==> src/rtl/pe_o_drain.sv <==
// Output drain for a PE column: counts accumulator beats, quantises the capture beat and queues results in a show-ahead FIFO.
// Optional rounding (round half up) is enabled by defining PE_DRAIN_RND_EN; otherwise results truncate toward -inf.
module pe_o_drain #(
    parameter int ACC_BW = 32,
    parameter int MUL_BW = 16,
    parameter int FRA_BW = 6,
    parameter int DEPTH  = 4
) (
    input  logic                     clk,
    input  logic                     rst,
    input  logic                     start,
    input  logic [15:0]              k_len,
    input  logic [7:0]               n_out,
    input  logic                     o_vld_i,
    input  logic signed [ACC_BW-1:0] o_i,
    output logic signed [MUL_BW-1:0] res_o,
    output logic                     res_vld_o,
    input  logic                     res_rdy_i,
    output logic                     busy_o,
    output logic                     done_o,
    output logic                     ovf_o,
    output logic                     sat_o,
    output logic [1:0]               dbg_state
);

    localparam int AW = $clog2(DEPTH);

    typedef enum logic [1:0] {
        IDLE  = 2'd0,
        ACC   = 2'd1,
        DRAIN = 2'd2
    } state_t;

`ifdef PE_DRAIN_RND_EN
    localparam logic signed [ACC_BW:0] RND = (ACC_BW+1)'(2 ** (FRA_BW - 1));
`else
    localparam logic signed [ACC_BW:0] RND = '0;
`endif
    localparam logic signed [ACC_BW:0] Q_MAX = (ACC_BW+1)'(2 ** (MUL_BW - 1) - 1);
    localparam logic signed [ACC_BW:0] Q_MIN = ~Q_MAX;

    state_t state, state_n;
    logic   done_n;
    logic [15:0] k_lat, beat_cnt;
    logic [7:0]  n_lat, res_cnt;

    logic [MUL_BW-1:0] mem [DEPTH];
    logic [AW:0]       wr_ptr, rd_ptr;
    logic              empty, full, pop, push, drop, cap;

    // One extra bit of headroom so the rounding add can never wrap.
    logic signed [ACC_BW:0] ext, q_full;
    logic                   sat_hit;
    logic [MUL_BW-1:0]      q;

    always_comb begin
        ext     = {o_i[ACC_BW-1], o_i} + RND;
        q_full  = ext >>> FRA_BW;
        sat_hit = (q_full > Q_MAX) || (q_full < Q_MIN);
        if (q_full > Q_MAX)      q = Q_MAX[MUL_BW-1:0];
        else if (q_full < Q_MIN) q = Q_MIN[MUL_BW-1:0];
        else                     q = q_full[MUL_BW-1:0];
    end

    // Handshake: a FIFO entry transfers on a cycle where res_vld_o && res_rdy_i;
    // res_o is stable while res_vld_o is high and not yet accepted.
    assign empty     = (wr_ptr == rd_ptr);
    assign full      = (wr_ptr[AW] != rd_ptr[AW]) && (wr_ptr[AW-1:0] == rd_ptr[AW-1:0]);
    assign res_vld_o = !empty;
    assign res_o     = empty ? '0 : $signed(mem[rd_ptr[AW-1:0]]);
    assign pop       = res_vld_o && res_rdy_i;
    assign cap       = (state == ACC) && o_vld_i && (beat_cnt == k_lat - 16'd1);
    assign push      = cap && (!full || pop);
    assign drop      = cap && full && !pop;
    assign busy_o    = (state != IDLE);
    assign dbg_state = state;

    always_comb begin
        state_n = state;
        done_n  = 1'b0;
        case (state)
            IDLE: begin
                if (start) begin
                    if (k_len == 16'd0 || n_out == 8'd0) done_n  = 1'b1;
                    else                                 state_n = ACC;
                end
            end
            ACC: begin
                if (cap && (res_cnt + 8'd1 == n_lat)) state_n = DRAIN;
            end
            DRAIN: begin
                if (empty) begin
                    state_n = IDLE;
                    done_n  = 1'b1;
                end
            end
            default: state_n = IDLE;
        endcase
    end

    always_ff @(posedge clk or posedge rst) begin
        if (rst) begin
            state    <= IDLE;
            done_o   <= 1'b0;
            k_lat    <= '0;
            n_lat    <= '0;
            beat_cnt <= '0;
            res_cnt  <= '0;
            ovf_o    <= 1'b0;
            sat_o    <= 1'b0;
        end else begin
            state  <= state_n;
            done_o <= done_n;
            if (state == IDLE && start) begin
                k_lat    <= k_len;
                n_lat    <= n_out;
                beat_cnt <= '0;
                res_cnt  <= '0;
                ovf_o    <= 1'b0;
                sat_o    <= 1'b0;
            end else if (cap) begin
                beat_cnt <= '0;
                res_cnt  <= res_cnt + 8'd1;
                if (sat_hit) sat_o <= 1'b1;
                if (drop)    ovf_o <= 1'b1;
            end else if (state == ACC && o_vld_i) begin
                beat_cnt <= beat_cnt + 16'd1;
            end
        end
    end

    // FIFO storage survives job starts; only reset clears it.
    always_ff @(posedge clk or posedge rst) begin
        if (rst) begin
            wr_ptr <= '0;
            rd_ptr <= '0;
            for (int i = 0; i < DEPTH; i++) mem[i] <= '0;
        end else begin
            if (push) begin
                mem[wr_ptr[AW-1:0]] <= q;
                wr_ptr              <= wr_ptr + 1'b1;
            end
            if (pop) rd_ptr <= rd_ptr + 1'b1;
        end
    end

endmodule

==> config.mk <==
export PLATFORM = ihp-sg13g2
export DESIGN_NAME = pe_o_drain
export DESIGN_NICKNAME = d
export VERILOG_FILES = /design/src/rtl/pe_o_drain.sv
export SDC_FILE = /design/constraint.sdc
export NUM_CORES = 1
export LEC_CHECK = 0
export ABC_AREA = 1
export BUFFER_PORTS_ARGS = -buffer_cell sg13g2_buf_2
export CAP_MARGIN = 40
export CORE_MARGIN = 18
export CORE_UTILIZATION = 25
export CTS_BUF_LIST = sg13g2_buf_4 sg13g2_buf_8
export DETAILED_ROUTE_END_ITERATION = 8
export SYNTH_ARGS = -nofsm -noshare
export SYNTH_HDL_FRONTEND = slang
export SYNTH_SLANG_ARGS = --single-unit
==> constraint.sdc <==
create_clock -name clk -period 4.6 [get_ports clk]
set_input_delay 0.23 -clock clk [delete_from_list [all_inputs] [get_ports clk]]
set_output_delay 0.23 -clock clk [all_outputs]
set_load 0.005 [all_outputs]
## Word level (Yosys, flattened, before mapping)

Cells that the tools add are included.

- Register bits: 123
- Bits in latches: 0
- Memory bits (writable): 0
- Bits in read-only memories: 0
- Word-level logic and storage cells: 93
- Memories kept: 0

- $add $sub $neg: 5
- Multiply operators: 0
- Divide/modulo/power cells: 0
- Magnitude comparators: 5
- Equal/unequal tests: 11
- Shift-type cells: 0
- Multiplexer cells: 29
- Bitwise gates (word level): 2
- Reductions and logical operators: 27

Operators with widths:

| operator | count |
|---|---|
| $mux W16 | 9 |
| $bwmux W64 | 1 |
| $bmux W16 S2 | 1 |
| $demux W16 S2 | 1 |
| $gt A26 B16 Y1 const B | 1 |
| $lt A26 B16 Y1 const B | 1 |
| $add A16 B1 Y16 const B | 1 |
| $eq A16 B16 Y1 | 1 |
| $logic_not A16 Y1 | 1 |
| $mux W8 | 2 |
| $sub A16 B1 Y16 const B | 1 |
| $logic_and A1 B1 Y1 | 10 |
| $mux W1 | 9 |
| $add A8 B1 Y8 const B | 1 |
| $eq A8 B8 Y1 | 1 |
| $logic_not A8 Y1 | 1 |
| $mux W2 | 4 |
| $reduce_bool A2 Y1 | 4 |
| $add A3 B1 Y3 const B | 2 |
| $ge A3 B3 Y1 const B | 2 |
| $ne A2 B2 Y1 const B | 3 |
| $not A2 Y3 | 2 |
| $pmux W2 S3 | 1 |
| $reduce_and A2 Y1 | 2 |
| 13 further kinds | 17 |

## Longest topological paths before layout

Gate-level depths: netlist of the first run.

- Word-level depth: 8
- Gate-level depth with buffers: 21

## Worst setup path after synthesis of the first run

OpenSTA, ideal clock, no wires.

- Path kind: reg2reg
- Start: reg k_lat[1]
- End: reg mem[48] (netlist name)
- Setup time: 0.119 ns
- Data arrival time: 1.792 ns
- Path slack: 2.688 ns
- Stages on the path, launching flop included: 17
- Buffers on the path: 2
- Clock period less this slack: 1.912 ns
- Cell sequence: dfrbpq_1 > nor2_2 > nand4_1 > nor3_2 > nand4_1 > nor3_2 > nand3_1 > nand2_1 > nand2_1 > nand2_1 > nand3_1 > nor2_2 > nand3_1 > buf_4 > buf_8 > nand2_1 > nand2_1

- Longest elaborated chain between the ends: 4

Ends and longest elaborated chain:

| element | line | RTL |
|---|---|---|
| from (decl) | 44 | `logic [15:0] k_lat, beat_cnt;` |
| from (signal assigned) | 115 | `k_lat <= k_len;` |
| $sub A16 B1 Y16 | 72 | `assign cap = (state == ACC) && o_vld_i && (beat_cnt == k_lat - 16'd1);` |
| $eq A16 B16 Y1 | 72 |  |
| $logic_and A1 B1 Y1 | 72 |  |
| $logic_and A1 B1 Y1 | 73 | `assign push = cap && (!full \|\| pop);` |
| to (signal, indexed assignment) | 140 | `mem[wr_ptr[AW-1:0]] <= q;` |
| to (decl) | 47 | `logic [MUL_BW-1:0] mem [DEPTH];` |

Every way passes these cells.
A chain may end at the register's enable or synchronous reset.

## Final worst setup path of the first run

- Start: reg k_lat[1]
- End: reg mem[38] (netlist name)

The elaborated chain is that of the path after synthesis.

==> results.toml, run 1 <==
[outcome]
outcome = "finished, violations left"
failed_checks = "max-fanout violations"

[hold_path]
min_path_type = "in -> reg"
min_from = "n_out[5]"
min_path_cells = 3
hold_end = "n_lat[5]"

[layout]
fin_area_um2 = 14200
nFillCells = 3317
drive_above_1_share_pct = 13.3
synthToLayoutAreaGrowth_pct = 15.2
layout_common_cells = "nand2_1 (197), dfrbpq_1 (123), inv_1 (94)"
fin_nets = 1048
diodes = 0
final_common_cell = "nand2_1"

[logic_synthesis]
ys_warn_count = 1
synth-simple-area-share_pct = 27.5
yosys.area_share.xor_xnor_pct = 4.47
synth_comb_area_leader = "simple AND/OR/NAND/NOR gates"
syn_inst = 826
syn_area_per_cell_um2 = 15.0
ys_types = 26
synth_compound_area_share_pct = 8.71
ys_seq_elements = 123
synth.area.mux_share_pct = 1.62
seq_area_frac_synth_pct = 48.8
synth_area_um2 = 12400
synth_nets = 887

[global_route]
antenna_found_initial = 0
overflow = 0
grt_pass1_vias = 6241
track_usage_pct = 5.11
grt_pass1_wl_um = 40400
grt_max_degree = 17

[sta]
final_hold_viol_count = 0
fin_crit_sh_pct = 62.5
fin_crit_ns = 2.88
slew_headroom_pct = 87.1
rsz0062_at_grt = "false"
slew_violations = 0
tightest_slew_ns = 0.324
fin_worst_skew_ns = 0.00829
fmax_mhz = 348
tns_ns = 0
drv_fanout = 1
setup_viol_count_final = 0

[place]
dpl-instance-area_um2 = 13000
gp_congestion = 0.500
hpwlAfterDp_um = 19400
io_buffer_count = 77

[routing]
dr.first_iter.drc_count = 401
drtAntennaViolNets = 0
drcViolationCount = 0
wire_per_inst_um = 25.4
first_pass_iters = 4
via_per_inst = 6.04
wirelength_um = 25200
vias = 5979

[clocking]
cts_tree = "built"
insertion_delay_ns = 0.30
cts_buffer_depth = 3
hold_buffers = 0
h-tree-depth = 5
root_buffer = "buf_8"
clkSinkCount = 123
clkTransAtPathRegs_ns = 0.03
post_cts_resized = 0
numCtsBuffers = 49
postCtsSetupBuffers = 0

[critical_path]
crit_path_start = "k_lat[1]"
required_ns = 4.78
path_cells = "nor2_2, nand4_1, nor3_2, nand4_1, nor3_2, nand4_1, xnor2_1, nand3_1, nor2_2, buf_1, buf_1, nand3_1, buf_1, nand2_1, nand2_1"
rr_endpoint = "mem[38]"
critical-path-max-stage-delay_ns = 0.27
path_max_fanout = 8
crit_type = "reg -> reg"
r2r_start = "k_lat[1]"
end_kind = "register"
rr_worst_depth = 15
slowest_stage = "nand4_1"
cp-start-kind = "register"
worst-r2r-setup-slack_ns = 1.72
arrival_ns = 3.06

[die]
pin_count = 84
dieArea_um2 = 66700
die_h_um = 258
core_um2 = 48600
die_x_um = 258
num_rows = 58
nWellTaps = 0
start_util_pct = 25.4

[power_and_ir_drop]
power_leakage_nw = 2210
ir_worst_vdd_v = 0.00665
cellPowerDensity_nw_per_um2 = 242
p_total_mw = 3.45

[run]
drv_cap = 0
==> worst max-delay path, delay by kind of cell (launching register included) <==
kind                      cells  cell delay [ns]
xor gates and xnor gates      1             0.12
buffers and inverters         3             0.61
DFF                           1             0.23
and+or+nand+nor              11             1.81
==> metrics by stage <==
step	hold WS [ns]	cells	utilization (%)	worst slack, ns
global route	0.110	990	29.3	1.39
CTS	0.114	990	29.3	1.77
finish	0.125	990	29.3	1.72
global placement	0.275	936	26.8	1.81
detailed placement	0.280	936	26.8	1.79
floorplan	0.265	826	-	2.06
==> cells in the mapped netlist, drive strengths merged <==
master    n  share of area [%]
nor4     10               0.88
a221oi   16                1.9
nor3     15                1.2
mux2     11                1.6
o21ai    50                3.7
nand4    71                6.3
dfrbpq  123                 49
a22oi     1              0.088
nor2     65                3.9
nand2b    1              0.073
a21o      2               0.21
nor2b    11               0.81
xor2     10                1.2
inv      89                3.9
xnor2    28                3.3
and4      1               0.12
nand3    32                2.4
a21oi    39                2.9
nand3b    2               0.21
buf      50                5.0
nand2   199                 12
==> where the power goes <==
part,switching [mW],total (mW),internal [mW]
sequential,0.0734,1.71,1.63
combinational,0.351,0.588,0.237
clock,0.371,1.15,0.780
total,0.795,3.45,2.65
==> routing by layer <==
layer | GRT usage, % | vias to the layer above | wire, um
Metal2 | 12.8 | 2700 | 13500
Metal3 | 7.96 | 97 | 11000
Metal4 | 0.208 | 0 | 699
Metal1 | - | 3182 | -
Metal5 | 0 | - | 0
==> cells by family (layout without fill, tap and decap cells) <==
| kind of cell | count (synthesis) | count (layout) |
|---|---|---|
| XOR/XNOR | 38 | 38 |
| AO/OA/AOI/OAI | 108 | 108 |
| flip-flops | 123 | 123 |
| AND/OR/NAND/NOR | 407 | 407 |
| multiplexers | 11 | 11 |
| buffers and inverters | 139 | 303 |
==> registers in the layout, summed over array words and instances, names as in the netlist <==
name	flops
res_cnt	8
dbg_state	2
rd_ptr	3
sat_o	1
k_lat	16
beat_cnt	16
done_o	1
mem	64
ovf_o	1
wr_ptr	3
n_lat	8
==> worst max path at each step <==
stage	to	slack, ns	cells after the start
after floorplan	beat_cnt[0]	2.06	1
after global placement	mem[37]	1.81	17
after detailed placement	mem[41]	1.79	15
after CTS	mem[38]	1.77	15
after global routing	mem[38]	1.39	17
final	mem[38]	1.72	15
==> final cells by class <==
cell class              count  area (um2)  share of cell area (%)
inverters                  89         484                    3.41
clock buffers              49        1160                    8.13
repair buffers            160        1300                    9.15
flip-flops and latches    123        6030                    42.4
multi-input cells         564        5230                    36.8
clock inverters             5        27.2                   0.191
No activity file was read; power rests on OpenSTA's default activity.
==> run 2, diff against run 1 <==
==> constraint.sdc (replaced) <==
create_clock -name clk -period 2.75 [get_ports clk]
set_input_delay 0.1375 -clock clk [delete_from_list [all_inputs] [get_ports clk]]
set_output_delay 0.1375 -clock clk [all_outputs]
set_load 0.005 [all_outputs]
==> results.toml, run 2 (synthesized netlist as in run 1, its figures left out) <==
[clocking]
hold_buffers = 0
h-tree-depth = 5
clkSinkCount = 123
cts_tree = "built"
clkTransAtPathRegs_ns = 0.02
insertion_delay_ns = 0.30
numCtsBuffers = 49
root_buffer = "buf_8"
cts_buffer_depth = 3

[sta]
rsz0062_at_grt = "false"
tightest_slew_ns = 0.329
holdWs_ns = 0.0295
setup_viol_count_final = 0
final_hold_viol_count = 0
fin_crit_sh_pct = 86.1
final.setup.worst_slack_ns = 0.384
drv_fanout = 1
fin_crit_ns = 2.37
slew_headroom_pct = 86.9
slew_violations = 0
fmax_mhz = 423
tns_ns = 0
fin_worst_skew_ns = 0.00831

[routing]
wirelength_um = 25600
via_per_inst = 6.13
first_pass_iters = 4
drtAntennaViolNets = 0
drcViolationCount = 0
wire_per_inst_um = 25.7
vias = 6123
dr.first_iter.drc_count = 349

[global_route]
globalRoutemetal3Util_pct = 7.91
grt_max_degree = 17
grt_pass1_wl_um = 40000
antenna_found_initial = 0
grt_pass1_vias = 6117
grt-busiest-layer = "Metal2"
use_metal2_pct = 13.1
track_usage_pct = 5.13
overflow = 0
grtUsagemetal4_pct = 0.0325

[die]
die_h_um = 258
num_rows = 58
pin_count = 84
die_x_um = 258
start_util_pct = 25.4
core_um2 = 48600
nWellTaps = 0
dieArea_um2 = 66700

[layout]
final_common_cell = "nand2_1"
reg_top3 = "mem (64), beat_cnt (16), k_lat (16)"
fin_nets = 1057
largest-register = "mem"
drive_above_1_share_pct = 13.5
stdcell_count = 999
largest_register_ffs = 64
layout_common_cells = "nand2_1 (197), dfrbpq_1 (123), inv_1 (94)"
synthToLayoutAreaGrowth_pct = 15.7
diodes = 0

[hold_path]
min_path_type = "in -> reg"

[critical_path]
crit_type = "reg -> reg"
arrival_ns = 2.55
cp-start-kind = "register"
required_ns = 2.93
path_max_fanout = 7
end_kind = "register"

[place]
gp_congestion = 0.502
io_buffer_count = 77
place_inst = 942
hpwlAfterDp_um = 19800
place_ws_ns = 0.333

[run]
drv_cap = 0

[outcome]
failed_checks = "max-fanout violations"
outcome = "finished, violations left"

[power_and_ir_drop]
ir_worst_vdd_v = 0.00797
cellPowerDensity_nw_per_um2 = 404
power_leakage_nw = 2200
run 2: changes by cell type in the layout (fill, tap and decap cells not counted), sizes merged:
cell,delta
buf,+9
run 2: final timing paths:
| check | end | start | cells after the start | slack (ns) |
|---|---|---|---|---|
| max in group asynchronous | mem[36] | rst | 5 | 1.77 |
| worst max-delay path | mem[37] | k_lat[1] | 17 | 0.38 |
| worst max register to register | mem[37] | k_lat[1] | 17 | 0.38 |
| worst min register to register | mem[6] | mem[6] | 2 | 0.28 |
| min in group asynchronous | mem[14] | rst | 2 | 0.19 |
| worst min-delay path | n_lat[1] | n_out[1] | 3 | 0.03 |
run 2: area by class of cell:
cell class	count	area, um2
Clock buffer	49	1160
Clock inverter	5	27.2
Fill cell	3311	34300
Inverter	89	484
Multi-Input combinational cell	564	5230
Sequential cell	123	6030
Timing Repair Buffer	169	1370
run 2: metrics by stage:
step           power, mW  utilization (%)  instance area, um2
6_report            5.78             29.4               14300
5_1_grt             6.05             29.4               14300
4_1_cts             5.81             29.3               14300
3_5_place_dp        3.87             26.9               13100
3_3_place_gp        3.85             26.9               13100
2_1_floorplan       3.52                -               12400
run 2: power by group:
group | internal [mW] | switching, mW
logic | 0.398 | 0.588
clock network | 1.31 | 0.628
registers | 2.73 | 0.123
total | 4.43 | 1.34
run 2: repair_timing:
item	in CTS	in global routing
gates resized for setup	0	0
setup buffers	0	3
setup endpoints to repair	0	8
run 2: worst max-delay path: stages, from the launching register on:
cell,delay [ns]
dfrbpq_1,0.23
nor2_2,0.12
nand4_1,0.16
nor3_2,0.14
nand4_1,0.14
buf_2,0.11
nor3_2,0.11
nand3_1,0.16
nand2_1,0.08
nand2_1,0.06
nand2_1,0.04
nand3_1,0.09
nor2_2,0.16
buf_1,0.17
nand3_1,0.18
buf_1,0.20
nand2_1,0.06
nand2_1,0.05
run 2: layer usage:
metal	vias to the layer above	wire length, um
Metal3	132	11000
Metal5	-	103
Metal2	2777	13600
Metal4	6	944
Metal1	3208	-
==> run 3, diff against run 2 <==
--- a/config.mk
+++ b/config.mk
@@ -9,9 +9,10 @@
 export BUFFER_PORTS_ARGS = -buffer_cell sg13g2_buf_2
 export CAP_MARGIN = 40
 export CORE_MARGIN = 18
-export CORE_UTILIZATION = 25
+export CORE_UTILIZATION = 32
 export CTS_BUF_LIST = sg13g2_buf_4 sg13g2_buf_8
 export DETAILED_ROUTE_END_ITERATION = 8
+export RECOVER_POWER = 100
 export SYNTH_ARGS = -nofsm -noshare
 export SYNTH_HDL_FRONTEND = slang
 export SYNTH_SLANG_ARGS = --single-unit
==> results.toml, run 3 (synthesized netlist as in run 1, its figures left out) <==
[sta]
slew_violations = 0
tns_ns = 0
fmax_mhz = 417
final_hold_viol_count = 0
drv_fanout = 1
fin_worst_skew_ns = 0.0132
slew_headroom_pct = 87.9
fin_crit_ns = 2.40
tightest_slew_ns = 0.304
rsz0062_at_grt = "false"
setup_viol_count_final = 0
fin_crit_sh_pct = 87.3

[clocking]
hold_buffers = 0
postCtsSetupBuffers = 0
insertion_delay_ns = 0.30
cts_tree = "built"
post_cts_resized = 0
clkTransAtPathRegs_ns = 0.02
clkSinkCount = 123
root_buffer = "buf_8"
numCtsBuffers = 49
cts_buffer_depth = 3
h-tree-depth = 5

[critical_path]
required_ns = 2.93
arrival_ns = 2.58
critPathTopFamily = "simple AND/OR/NAND/NOR gates"
cp-start-kind = "register"
path_cells = "nor2_2, nand4_1, nor3_2, nand3_1, nor2_1, nand2_1, nand2_1, nand2_1, xnor2_1, nor2b_1, nand3_1, nor2_2, buf_1, buf_1, buf_1, nand4_1, nand2_1"
crit_path_frequent_cell = "nand2_1"
cp_num_buf_inv = 3
path_max_fanout = 8
crit_type = "reg -> reg"
end_kind = "register"
slowest_stage = "dfrbpq_1"
critical-path-max-stage-delay_ns = 0.22

[layout]
synthToLayoutAreaGrowth_pct = 15.0
largest_register_ffs = 64
diodes = 0
drive_above_1_share_pct = 11.0
fin_util_pct = 37.6
fin_area_um2 = 14200
final_common_cell = "nand2_1"
reg_top3 = "mem (64), beat_cnt (16), k_lat (16)"
layout_common_cells = "nand2_1 (199), dfrbpq_1 (123), buf_1 (108)"
largest-register = "mem"
fin_nets = 1052

[power_and_ir_drop]
power_leakage_nw = 1530
cellPowerDensity_nw_per_um2 = 403
ir_worst_vdd_v = 0.00782

[routing]
via_per_inst = 6.02
vias = 5979
drtAntennaViolNets = 0
drcViolationCount = 0
first_pass_iters = 5
dr.first_iter.drc_count = 238
wire_per_inst_um = 24.3
wirelength_um = 24200

[global_route]
grt_max_degree = 17
antenna_found_initial = 0
overflow = 0
grt_pass1_vias = 6042
track_usage_pct = 5.98
grt_pass1_wl_um = 38500

[place]
gp_congestion = 0.505
dpl-instance-area_um2 = 13100
io_buffer_count = 77
hpwlAfterDp_um = 18700

[run]
drv_cap = 0

[die]
num_rows = 51
core_um2 = 37800
dieArea_um2 = 54000
die_h_um = 232
start_util_pct = 32.7
pin_count = 84
die_x_um = 232
nWellTaps = 0

[hold_path]
min_path_type = "in -> reg"

[outcome]
outcome = "finished, violations left"
failed_checks = "max-fanout violations"
run 3: changes by cell type in the layout (fill, tap and decap cells not counted):
cell	previous run	this run
buf_2	80	56
buf_1	89	108
nand2_1	197	199
nand2_2	2	0
run 3: final cells by class:
| class | count | area, um2 |
|---|---|---|
| clock buffers | 49 | 1160 |
| clock inverters | 5 | 27.2 |
| fillers | 2465 | 23500 |
| inverters | 89 | 484 |
| multi-input cells | 564 | 5220 |
| flip-flops and latches | 123 | 6030 |
| repair buffers | 164 | 1290 |
run 3: where the power goes:
part           total, mW  switching [mW]  internal, mW
registers           2.85           0.115          2.73
clock network       1.92           0.610          1.30
logic              0.965           0.584         0.381
run 3: path summary, 6_finish.rpt:
kind | startpoint | end | cells past startpoint | slack [ns]
worst min-delay path | k_len[4] | k_lat[4] | 3 | 0.03
max in group asynchronous | rst | mem[36] | 5 | 1.85
worst min register to register | mem[35] | mem[35] | 2 | 0.28
worst max register to register | k_lat[1] | mem[31] | 17 | 0.35
worst max-delay path | k_lat[1] | mem[31] | 17 | 0.35
min in group asynchronous | rst | mem[58] | 3 | 0.36
run 3: metal layers:
layer | vias to the layer above | GRT usage [%] | wire length, um
Metal5 | - | 0 | 0
Metal4 | 0 | 0 | 763
Metal3 | 138 | 9.35 | 10500
Metal2 | 2649 | 15.2 | 12900
Metal1 | 3192 | - | -
run 3: worst min-delay path: stages:
cell and delay, ns:
buf_2 0.06, nor2_1 0.03, a21oi_1 0.03
run 3: per-stage QoR:
stage	power, mW	setup slack, ns	std cells	hold slack (ns)
final	5.73	0.351	994	0.0287
after global routing	5.99	0.0353	994	0.0232
after CTS	5.78	0.313	994	0.0182
after detailed placement	3.86	0.319	940	0.278
after global placement	3.84	0.351	940	0.276
after floorplan	3.52	0.299	826	0.246
